<file path="config.mk">
export PLATFORM = ihp-sg13g2
export DESIGN_NAME = wm_extract
export DESIGN_NICKNAME = d
export VERILOG_FILES = /design/src/rtl/wm_extract.sv
export SDC_FILE = /design/constraint.sdc
export NUM_CORES = 2
export LEC_CHECK = 0
export ABC_AREA = 1
export BUFFER_PORTS_ARGS = -buffer_cell sg13g2_buf_2
export CAP_MARGIN = 15
export CORE_ASPECT_RATIO = 1.2
export CORE_MARGIN = 30
export CORE_UTILIZATION = 59
export DETAILED_ROUTE_END_ITERATION = 6
export PLACE_DENSITY = 0.9
export SLEW_MARGIN = 30
export SYNTH_ARGS = -nofsm -noshare
export SYNTH_HDL_FRONTEND = slang
export SYNTH_SLANG_ARGS = --single-unit
</file>
<file path="constraint.sdc">
create_clock -name clk -period 6.8 [get_ports clk]
set_input_delay 1.02 -clock clk [delete_from_list [all_inputs] [get_ports clk]]
set_output_delay 1.02 -clock clk [all_outputs]
set_load 0.005 [all_outputs]
</file>
<file path="src/rtl/wm_extract.sv">
// rtl/wm_extract.sv - watermark extractor: 4x4 block LSB-majority vote repacked into 128-bit words
module wm_extract #(
    parameter int BAND_WIDTH    = 512,
    parameter int WM_BAND_WIDTH = 128,
    parameter int BLK_WIDTH     = 4,
    parameter int IM_DATA_WIDTH = 8,
    parameter int IM_CHN_CNT    = 4,
    parameter int IM_WIDTH      = 800
) (
    input  logic                     clk,
    input  logic                     rst,
    input  logic [BAND_WIDTH-1:0]    S_axis_im_tdata,
    input  logic                     S_axis_im_tvalid,
    output logic                     S_axis_im_tready,
    input  logic                     S_axis_im_tlast,
    output logic [WM_BAND_WIDTH-1:0] M_axis_wm_tdata,
    output logic                     M_axis_wm_tvalid,
    input  logic                     M_axis_wm_tready,
    output logic                     M_axis_wm_tlast,
    output logic                     o_done,
    output logic                     o_err
);
    localparam int PIX_W         = IM_DATA_WIDTH * IM_CHN_CNT;
    localparam int PIX_PER_BEAT  = BAND_WIDTH / PIX_W;
    localparam int BLK_PER_BEAT  = PIX_PER_BEAT / BLK_WIDTH;
    localparam int BEATS_PER_ROW = IM_WIDTH / PIX_PER_BEAT;
    localparam int BLK_PER_ROW   = IM_WIDTH / BLK_WIDTH;
    localparam int TOTAL_BITS    = BLK_PER_ROW * BLK_PER_ROW;
    localparam int N_WORDS       = (TOTAL_BITS + WM_BAND_WIDTH - 1) / WM_BAND_WIDTH;
    localparam int VOTE_CHN      = 3;
    localparam int VOTE_THR      = VOTE_CHN * BLK_WIDTH * BLK_WIDTH / 2;
    localparam int CW            = $clog2(VOTE_CHN * BLK_WIDTH + 1);
    localparam int AW            = $clog2(VOTE_CHN * BLK_WIDTH * BLK_WIDTH + 1);
    localparam int COL_W         = $clog2(BEATS_PER_ROW);
    localparam int ROW_W         = $clog2(IM_WIDTH);
    localparam int BIT_W         = $clog2(TOTAL_BITS + 1);
    localparam int WORD_W        = $clog2(N_WORDS);
    localparam int POS_W         = $clog2(WM_BAND_WIDTH);

    logic [COL_W-1:0]         col_beat;
    logic [ROW_W-1:0]         row;
    logic [BIT_W-1:0]         bit_cnt;
    logic [WORD_W-1:0]        word_idx;
    logic [WM_BAND_WIDTH-1:0] pack;
    logic [WM_BAND_WIDTH-1:0] pack_next;
    logic [AW-1:0]            acc [BEATS_PER_ROW][BLK_PER_BEAT];
    logic [CW-1:0]            contrib [BLK_PER_BEAT];
    logic [AW-1:0]            acc_sum [BLK_PER_BEAT];
    logic [BLK_PER_BEAT-1:0]  vote_bits;
    logic [1:0]               phase;
    logic [POS_W-1:0]         bit_pos;
    logic                     accept;
    logic                     last_col;
    logic                     last_beat;
    logic                     word_completes;
    logic                     early_err;
    logic                     miss_err;
    logic                     load_word;
    logic                     unused_chn;

    // Channel 3 and the upper channel bits never vote; fold them into a sink.
    assign unused_chn = ^S_axis_im_tdata;

    assign phase     = row[1:0];
    assign bit_pos   = bit_cnt[POS_W-1:0];
    assign last_col  = (col_beat == COL_W'(BEATS_PER_ROW - 1));
    assign last_beat = last_col && (row == ROW_W'(IM_WIDTH - 1));
    assign accept    = S_axis_im_tvalid && S_axis_im_tready;

    // Counter-only so that tready never depends on tvalid.
    assign word_completes = (phase == 2'd3) &&
                            ((bit_pos == POS_W'(WM_BAND_WIDTH - BLK_PER_BEAT)) ||
                             (bit_cnt == BIT_W'(TOTAL_BITS - BLK_PER_BEAT)));

    assign S_axis_im_tready = !(M_axis_wm_tvalid && !M_axis_wm_tready && word_completes);

    assign early_err = accept && S_axis_im_tlast && !last_beat;
    assign miss_err  = accept && last_beat && !S_axis_im_tlast;
    assign load_word = accept && !early_err && word_completes;

    always_comb begin
        for (int j = 0; j < BLK_PER_BEAT; j++) begin
            contrib[j] = '0;
            for (int p = 0; p < BLK_WIDTH; p++) begin
                for (int c = 0; c < VOTE_CHN; c++) begin
                    contrib[j] = contrib[j] +
                        CW'(S_axis_im_tdata[(j * BLK_WIDTH + p) * PIX_W + c * IM_DATA_WIDTH]);
                end
            end
            acc_sum[j]   = acc[col_beat][j] + AW'(contrib[j]);
            vote_bits[j] = (acc_sum[j] >= AW'(VOTE_THR));
        end
    end

    always_comb begin
        pack_next = pack;
        pack_next[bit_pos +: BLK_PER_BEAT] = vote_bits;
    end

    // Phase 0 overwrites, so the accumulator needs neither reset nor a clear pass.
    always_ff @(posedge clk) begin
        if (accept && !early_err && phase != 2'd3) begin
            for (int j = 0; j < BLK_PER_BEAT; j++) begin
                acc[col_beat][j] <= (phase == 2'd0) ? AW'(contrib[j]) : acc_sum[j];
            end
        end
    end

    always_ff @(posedge clk or posedge rst) begin
        if (rst) begin
            col_beat <= '0;
            row      <= '0;
            bit_cnt  <= '0;
            word_idx <= '0;
            pack     <= '0;
        end else if (accept) begin
            if (early_err || last_beat) begin
                col_beat <= '0;
                row      <= '0;
                bit_cnt  <= '0;
                word_idx <= '0;
                pack     <= '0;
            end else begin
                if (last_col) begin
                    col_beat <= '0;
                    row      <= row + 1'b1;
                end else begin
                    col_beat <= col_beat + 1'b1;
                end
                if (phase == 2'd3) begin
                    bit_cnt <= bit_cnt + BIT_W'(BLK_PER_BEAT);
                    if (word_completes) begin
                        pack     <= '0;
                        word_idx <= word_idx + 1'b1;
                    end else begin
                        pack <= pack_next;
                    end
                end
            end
        end
    end

    // A fresh load takes priority over the drain so the register refills without a bubble.
    always_ff @(posedge clk or posedge rst) begin
        if (rst) begin
            M_axis_wm_tdata  <= '0;
            M_axis_wm_tvalid <= 1'b0;
            M_axis_wm_tlast  <= 1'b0;
            o_done           <= 1'b0;
            o_err            <= 1'b0;
        end else begin
            o_done <= M_axis_wm_tvalid && M_axis_wm_tready && M_axis_wm_tlast;
            o_err  <= early_err || miss_err;
            if (load_word) begin
                M_axis_wm_tdata  <= pack_next;
                M_axis_wm_tvalid <= 1'b1;
                M_axis_wm_tlast  <= (word_idx == WORD_W'(N_WORDS - 1));
            end else if (M_axis_wm_tready) begin
                M_axis_wm_tvalid <= 1'b0;
                M_axis_wm_tlast  <= 1'b0;
            end
        end
    end
endmodule

</file>
Yosys cells after proc, flatten, opt, wreduce, memory -nomap -nowiden
Memory sizes are Yosys's and may differ from the RTL's. Index checks and enable logic that the tools add are counted. W data, S select, Z words.

$add $sub $neg: 53. $mul: 0. Div/mod/pow operators: 0. Magnitude comparators: 4. Equality and inequality tests: 7. Shift-type cells: 2. Multiplexer cells: 22. Bitwise logic cells: 0. Reduce and logical (&&, ||, !) cells: 30.

Operators by type and width (count): $mux W128 (3); $add A4 B1 Y4 (32); $bwmux W128 (1); $shift A4 B9 Y128 const A (1); $shiftx A4 B9 Y128 (1); $mux W6 (6); $mux W16 (2); $mux W9 (3); $add A6 B4 Y6 (4); $ge A6 B5 Y1 const B (4); $mux W10 (2); $add A16 B3 Y16 const B (1); $add A3 B1 Y4 (4); $eq A16 B16 Y1 const B (1); $logic_and A1 B1 Y1 (14); $add A2 B1 Y3 (4); $add A10 B1 Y10 const B (1); $eq A10 B10 Y1 const B (1); $add A9 B1 Y9 const B (1); $eq A9 B9 Y1 const B (1); $neg A7 Y9 (1); $add A1 B1 Y2 (4); $reduce_bool A2 Y1 (4); $eq A7 B7 Y1 const B (1); other kinds (10) (21).

Register bits: 301. Latch bits: 0. Memory bits (writable): 1200. Bits in read-only memories: 0. Bits of input ports: 517. Output and inout port bits: 133. Logic and storage cells: 129. Memories kept: 1.

Memory list: acc (depth 50, bits a word 24, rd ports 1, clocked after memory_dff 0, wr ports 1, line 46) `logic [AW-1:0] acc [BEATS_PER_ROW][BLK_PER_BEAT];`.

Logic depth before layout (Yosys ltp)
Word-level depth: 18. Depth in mapped cells: 35. Gate-level depth less buffers: 32.

Worst setup path before layout
OpenSTA, ideal clock, no wires.

Path type: input to register. Start: input S_axis_im_tdata[384]. End: register M_axis_wm_tdata[79]. Library setup time: 0.117 ns. Arrival: 3.337 ns. Required time: 6.683 ns. Path slack: 3.345 ns. Cell stages on the path: 24. Path buffers: 3. Cells stage by stage: xnor2_1 -> xnor2_1 -> nand2b_2 -> nand2_2 -> xor2_1 -> xnor2_1 -> xor2_1 -> xnor2_1 -> xnor2_1 -> nor2_2 -> nand2b_1 -> nor2b_2 -> a21oi_2 -> o21ai_1 -> xor2_1 -> nand3_1 -> nand2_2 -> buf_8 -> nand2_2 -> buf_8 -> buf_16 -> a21oi_2 -> nand2_2 -> nand2_2.

Cells in the longest elaborated chain, start to end: 15.

RTL lines: from (decl) (line 12) `input logic [BAND_WIDTH-1:0] S_axis_im_tdata,`; $add A1 B1 Y2 (line 86) `contrib[j] = contrib[j] +`; $add A2 B1 Y3 (line 86); $add A3 B1 Y4 (line 86); $add A4 B1 Y4 (8 in series) (line 86); $add A6 B4 Y6 (line 90) `acc_sum[j] = acc[col_beat][j] + AW'(contrib[j]);`; $ge A6 B5 Y1 (line 91) `vote_bits[j] = (acc_sum[j] >= AW'(VOTE_THR));`; $shiftx A4 B9 Y128 (line 97) `pack_next[bit_pos +: BLK_PER_BEAT] = vote_bits;`; $bwmux W128 (line 97); to (signal assigned) (line 155) `M_axis_wm_tdata <= pack_next;`; to (decl) (line 16) `output logic [WM_BAND_WIDTH-1:0] M_axis_wm_tdata,`.

Every way passes these cells. A chain may end at the register's enable or synchronous reset.

Final worst setup path
Start: register col_beat[1]. End: memory acc[31][22] in the netlist's numbering.

Cells in the longest elaborated chain, start to end: 9. Elaborated cells between the ends (all ways): 12. Those cells by class: add/sub: 1; eq/ne: 1; mux: 3; reduce/logical: 6; memory: 1.

RTL lines: from (decl) (line 40) `logic [COL_W-1:0] col_beat;`; from (signal assigned) (line 128) `col_beat <= col_beat + 1'b1;`; branches (longest 9 deep; another with $mem_v2 Z50 W24); to (decl) (line 46).

Several ways; the timed one is not identified.

==> flow_metrics.py <==
metrics = {
    "yosys": {
        "synth_cell_types": 36,
        "ys.flop_type": "dfrbpq_1",
        "synth_area_sq_um": 125800,
        "yosysWarnings": 1,
        "synth_area_per_cell_sq_um": 16.52,
        "synthesis.instances": 7617,
        "synth_seq_area_share": 0.5837,
        "yosys_register_bits": 1499,
    },
    "layout": {
        "nFillCells": 8452,
        "final_cell_mix": "dfrbpq_1 (1499), nor2_1 (1434), a21oi_1 (1434)",
        "fin_nets": 9922,
        "post-route-util": 0.6977,
        "stdcell_count": 9408,
        "drive_gt1_frac": 0.06420,
        "finish.instance_area_sq_um": 147700,
        "antennaDiodeCount": 0,
        "final_common_cell": "dfrbpq_1",
        "area_growth_pct": 17.35,
    },
    "global_routing": {
        "track_usage": 0.1480,
        "grt_max_degree": 17,
        "grt_pass1_vias": 61380,
        "grt_pass1_wl_um": 476400,
        "grt_antenna_before_repair": 0,
        "overflow": 0,
    },
    "setup_path": {
        "r2r_start": "col_beat[1]$_DFFE_PP0P_",
        "crit_type": "reg2reg",
        "required_ns": 7.10,
        "r2r_slack_ns": 1.57,
        "worst-path-buf-inv": 8,
        "path_depth": 21,
        "crit_chain": "nor2_1 -> inv_1 -> nor2_1 -> buf_1 -> buf_1 -> buf_1 -> buf_1 -> buf_1 -> a22oi_1 -> and2_1 -> a21oi_1 -> nor4_1 -> nor2_1 -> a21oi_1 -> o21ai_1 -> nand2_2 -> nand3_1 -> nand3_1 -> buf_1 -> buf_1 -> a21oi_1",
        "cp.arrival_ns": 5.53,
        "start_kind": "flip-flop",
        "crit_start": "col_beat[1]$_DFFE_PP0P_",
        "crit_slowest_cell": "nand3_1",
        "cp_common_cell": "buf_1",
        "r2r_end": "acc[31][22]$_DFFE_PP_",
        "max_stage_delay_ns": 0.66,
        "critPathCaptureType": "flip-flop",
        "cp_max_fo": 8,
        "critical_path.top_delay_family": "buffers and inverters",
        "r2r_cells": 21,
    },
    "sta": {
        "setup_ws_ns": 1.574,
        "drv_fanout": 1,
        "whs_ns": 0.2818,
        "max_slew_margin": 0.5513,
        "finalHoldViolCount": 0,
        "tightest_slew_ns": 1.125,
        "rsz0062_at_grt": "false",
        "fmax_ghz": 0.1914,
        "period_share": 0.7685,
        "tns_ns": 0,
        "period_needed_ns": 5.226,
        "setup_viol": 0,
        "slew_viol_final": 0,
        "skew_ns": 0.03110,
    },
    "route": {
        "dr.pass1.iters": 5,
        "antenna_left": 0,
        "vias": 65960,
        "finalWirelength_um": 323200,
        "avgRoutedWirePerCell_um": 34.36,
        "vias_per_cell": 7.011,
        "drtIter0Drc": 6371,
        "drc": 0,
    },
    "place": {
        "place_inst": 9166,
        "place_congestion": 0.5553,
        "io_buffers": 185,
        "dpl_worst_slack_ns": 1.871,
        "place_hpwl_um": 226600,
        "placed_cell_area_sq_um": 136700,
    },
    "cts": {
        "clkLatencyLatePin_ns": 0.44,
        "cts_hold_buffers": 0,
        "cts_buffers": 237,
        "cts.sinks": 1499,
        "cts_resized": 0,
        "postCtsSetupBuffers": 0,
        "tritoncts": "done",
        "clock-root-buffer": "buf_16",
        "path_clk_slew_ns": 0.02,
        "clk_path_buf_depth": 4,
        "cts-htree-levels": 5,
    },
    "die": {
        "die_y_um": 565.9,
        "taps": 0,
        "die_x_um": 481.6,
        "start_util": 0.5946,
        "ioPinCount": 650,
        "core_sq_um": 211600,
        "die-area_sq_um": 272500,
        "rows": 133,
    },
    "pwr": {
        "total_power_mw": 29.92,
        "powerDensity_nw_per_um2": 202.6,
        "p_leak_nw": 5135,
        "max-vdd-ir-drop_v": 0.008139,
    },
    "worst_hold_path": {
        "holdCritPathClass": "reg2reg",
        "min_path_cells": 2,
        "hold_path.startpoint": "row[4]$_DFFE_PP0P_",
        "whs_endpoint": "row[4]$_DFFE_PP0P_",
    },
    "job": {
        "max_cap_violations": 0,
    },
    "status": {
        "outcome": "finished, violations left",
        "violations": "fanout limit",
    },
}
==> area by class of cell <==
cell class	instances	area, sq um	area share
clock buffer	242	10980	0.07434
inverter	256	1417	0.009597
multi-input combinational	5120	44850	0.3037
sequential	1499	73430	0.4973
tie	1200	8709	0.05898
timing repair buffer	1091	8270	0.05601
==> sequential cells by signal, indices dropped and copies added, names as in the netlist <==
register and flops:
M_axis_wm_tdata 128, M_axis_wm_tlast 1, M_axis_wm_tvalid 1, acc 1200, bit_cnt 14, col_beat 6, o_done 1, o_err 1
pack 128, row 10, word_idx 9
==> power by group <==
part | switching [mW] | internal, mW | total, mW
Clock | 2.69 | 5.18 | 7.87
Combinational | 5.59 | 1.64 | 7.23
Sequential | 0.614 | 14.2 | 14.8
Total | 8.89 | 21.0 | 29.9
==> kinds of logic (layout without fill, tap and decap cells) <==
kind of cell | Yosys count | in the layout | share of synthesized area
buffers and inverters | 997 | 1589 | 0.05994
other | 1 | 1200 | 0.00005769
flip-flops | 1499 | 1499 | 0.5837
AO/OA/AOI/OAI | 2344 | 2344 | 0.1801
XOR/XNOR | 56 | 56 | 0.006461
AND/OR/NAND/NOR | 2691 | 2691 | 0.1655
multiplexers | 29 | 29 | 0.004182
==> worst register-to-register path, stage delays in order (launching register included) <==
cell	delay, ns
dfrbpq_1	0.23
nor2_1	0.39
inv_1	0.15
nor2_1	0.41
buf_1	0.44
buf_1	0.28
buf_1	0.26
buf_1	0.26
buf_1	0.21
a22oi_1	0.12
and2_1	0.09
a21oi_1	0.17
nor4_1	0.22
nor2_1	0.14
a21oi_1	0.10
o21ai_1	0.20
nand2_2	0.09
nand3_1	0.07
nand3_1	0.66
buf_1	0.30
buf_1	0.20
a21oi_1	0.11
==> Yosys cell counts, types with 26 or more instances <==
master | count | area, sq um
dfrbpq_1 | 1499 | 73430
a21oi_1 | 1434 | 13010
nor2_1 | 1434 | 10410
nand2_1 | 797 | 5784
a22oi_1 | 555 | 6021
buf_1 | 550 | 3992
o21ai_1 | 267 | 2422
inv_1 | 249 | 1355
buf_2 | 139 | 1261
nand3_1 | 122 | 1107
nand2_2 | 118 | 1285
nand4_1 | 64 | 696.7
buf_4 | 44 | 638.7
xnor2_1 | 37 | 537.1
a21o_1 | 36 | 457.2
a21oi_2 | 33 | 479.0
nand2b_1 | 33 | 299.4
mux2_1 | 29 | 526.2
and2_1 | 27 | 244.9
nor3_1 | 26 | 235.9
==> metal layers <==
| layer | up-vias | GRT usage | wire [um] |
|---|---|---|---|
| Metal1 | 29330 | - | - |
| Metal5 | - | 0.0006469 | 1187 |
| Metal3 | 5422 | 0.2011 | 124100 |
| Metal4 | 147 | 0.04027 | 49900 |
| Metal2 | 31060 | 0.3697 | 148100 |
==> how the worst max path moves through the flow <==
stage                                  endpoint  slack, ns
2_1_floorplan    M_axis_wm_tdata[0]$_DFFE_PP0P_       0.53
3_3_place_gp    M_axis_wm_tdata[56]$_DFFE_PP0P_       1.95
3_5_place_dp    M_axis_wm_tdata[56]$_DFFE_PP0P_       1.87
4_1_cts                   acc[31][22]$_DFFE_PP_       1.74
5_1_grt        M_axis_wm_tdata[120]$_DFFE_PP0P_       1.37
6_report                  acc[31][22]$_DFFE_PP_       1.57
(Power assumes the default switching activity.)
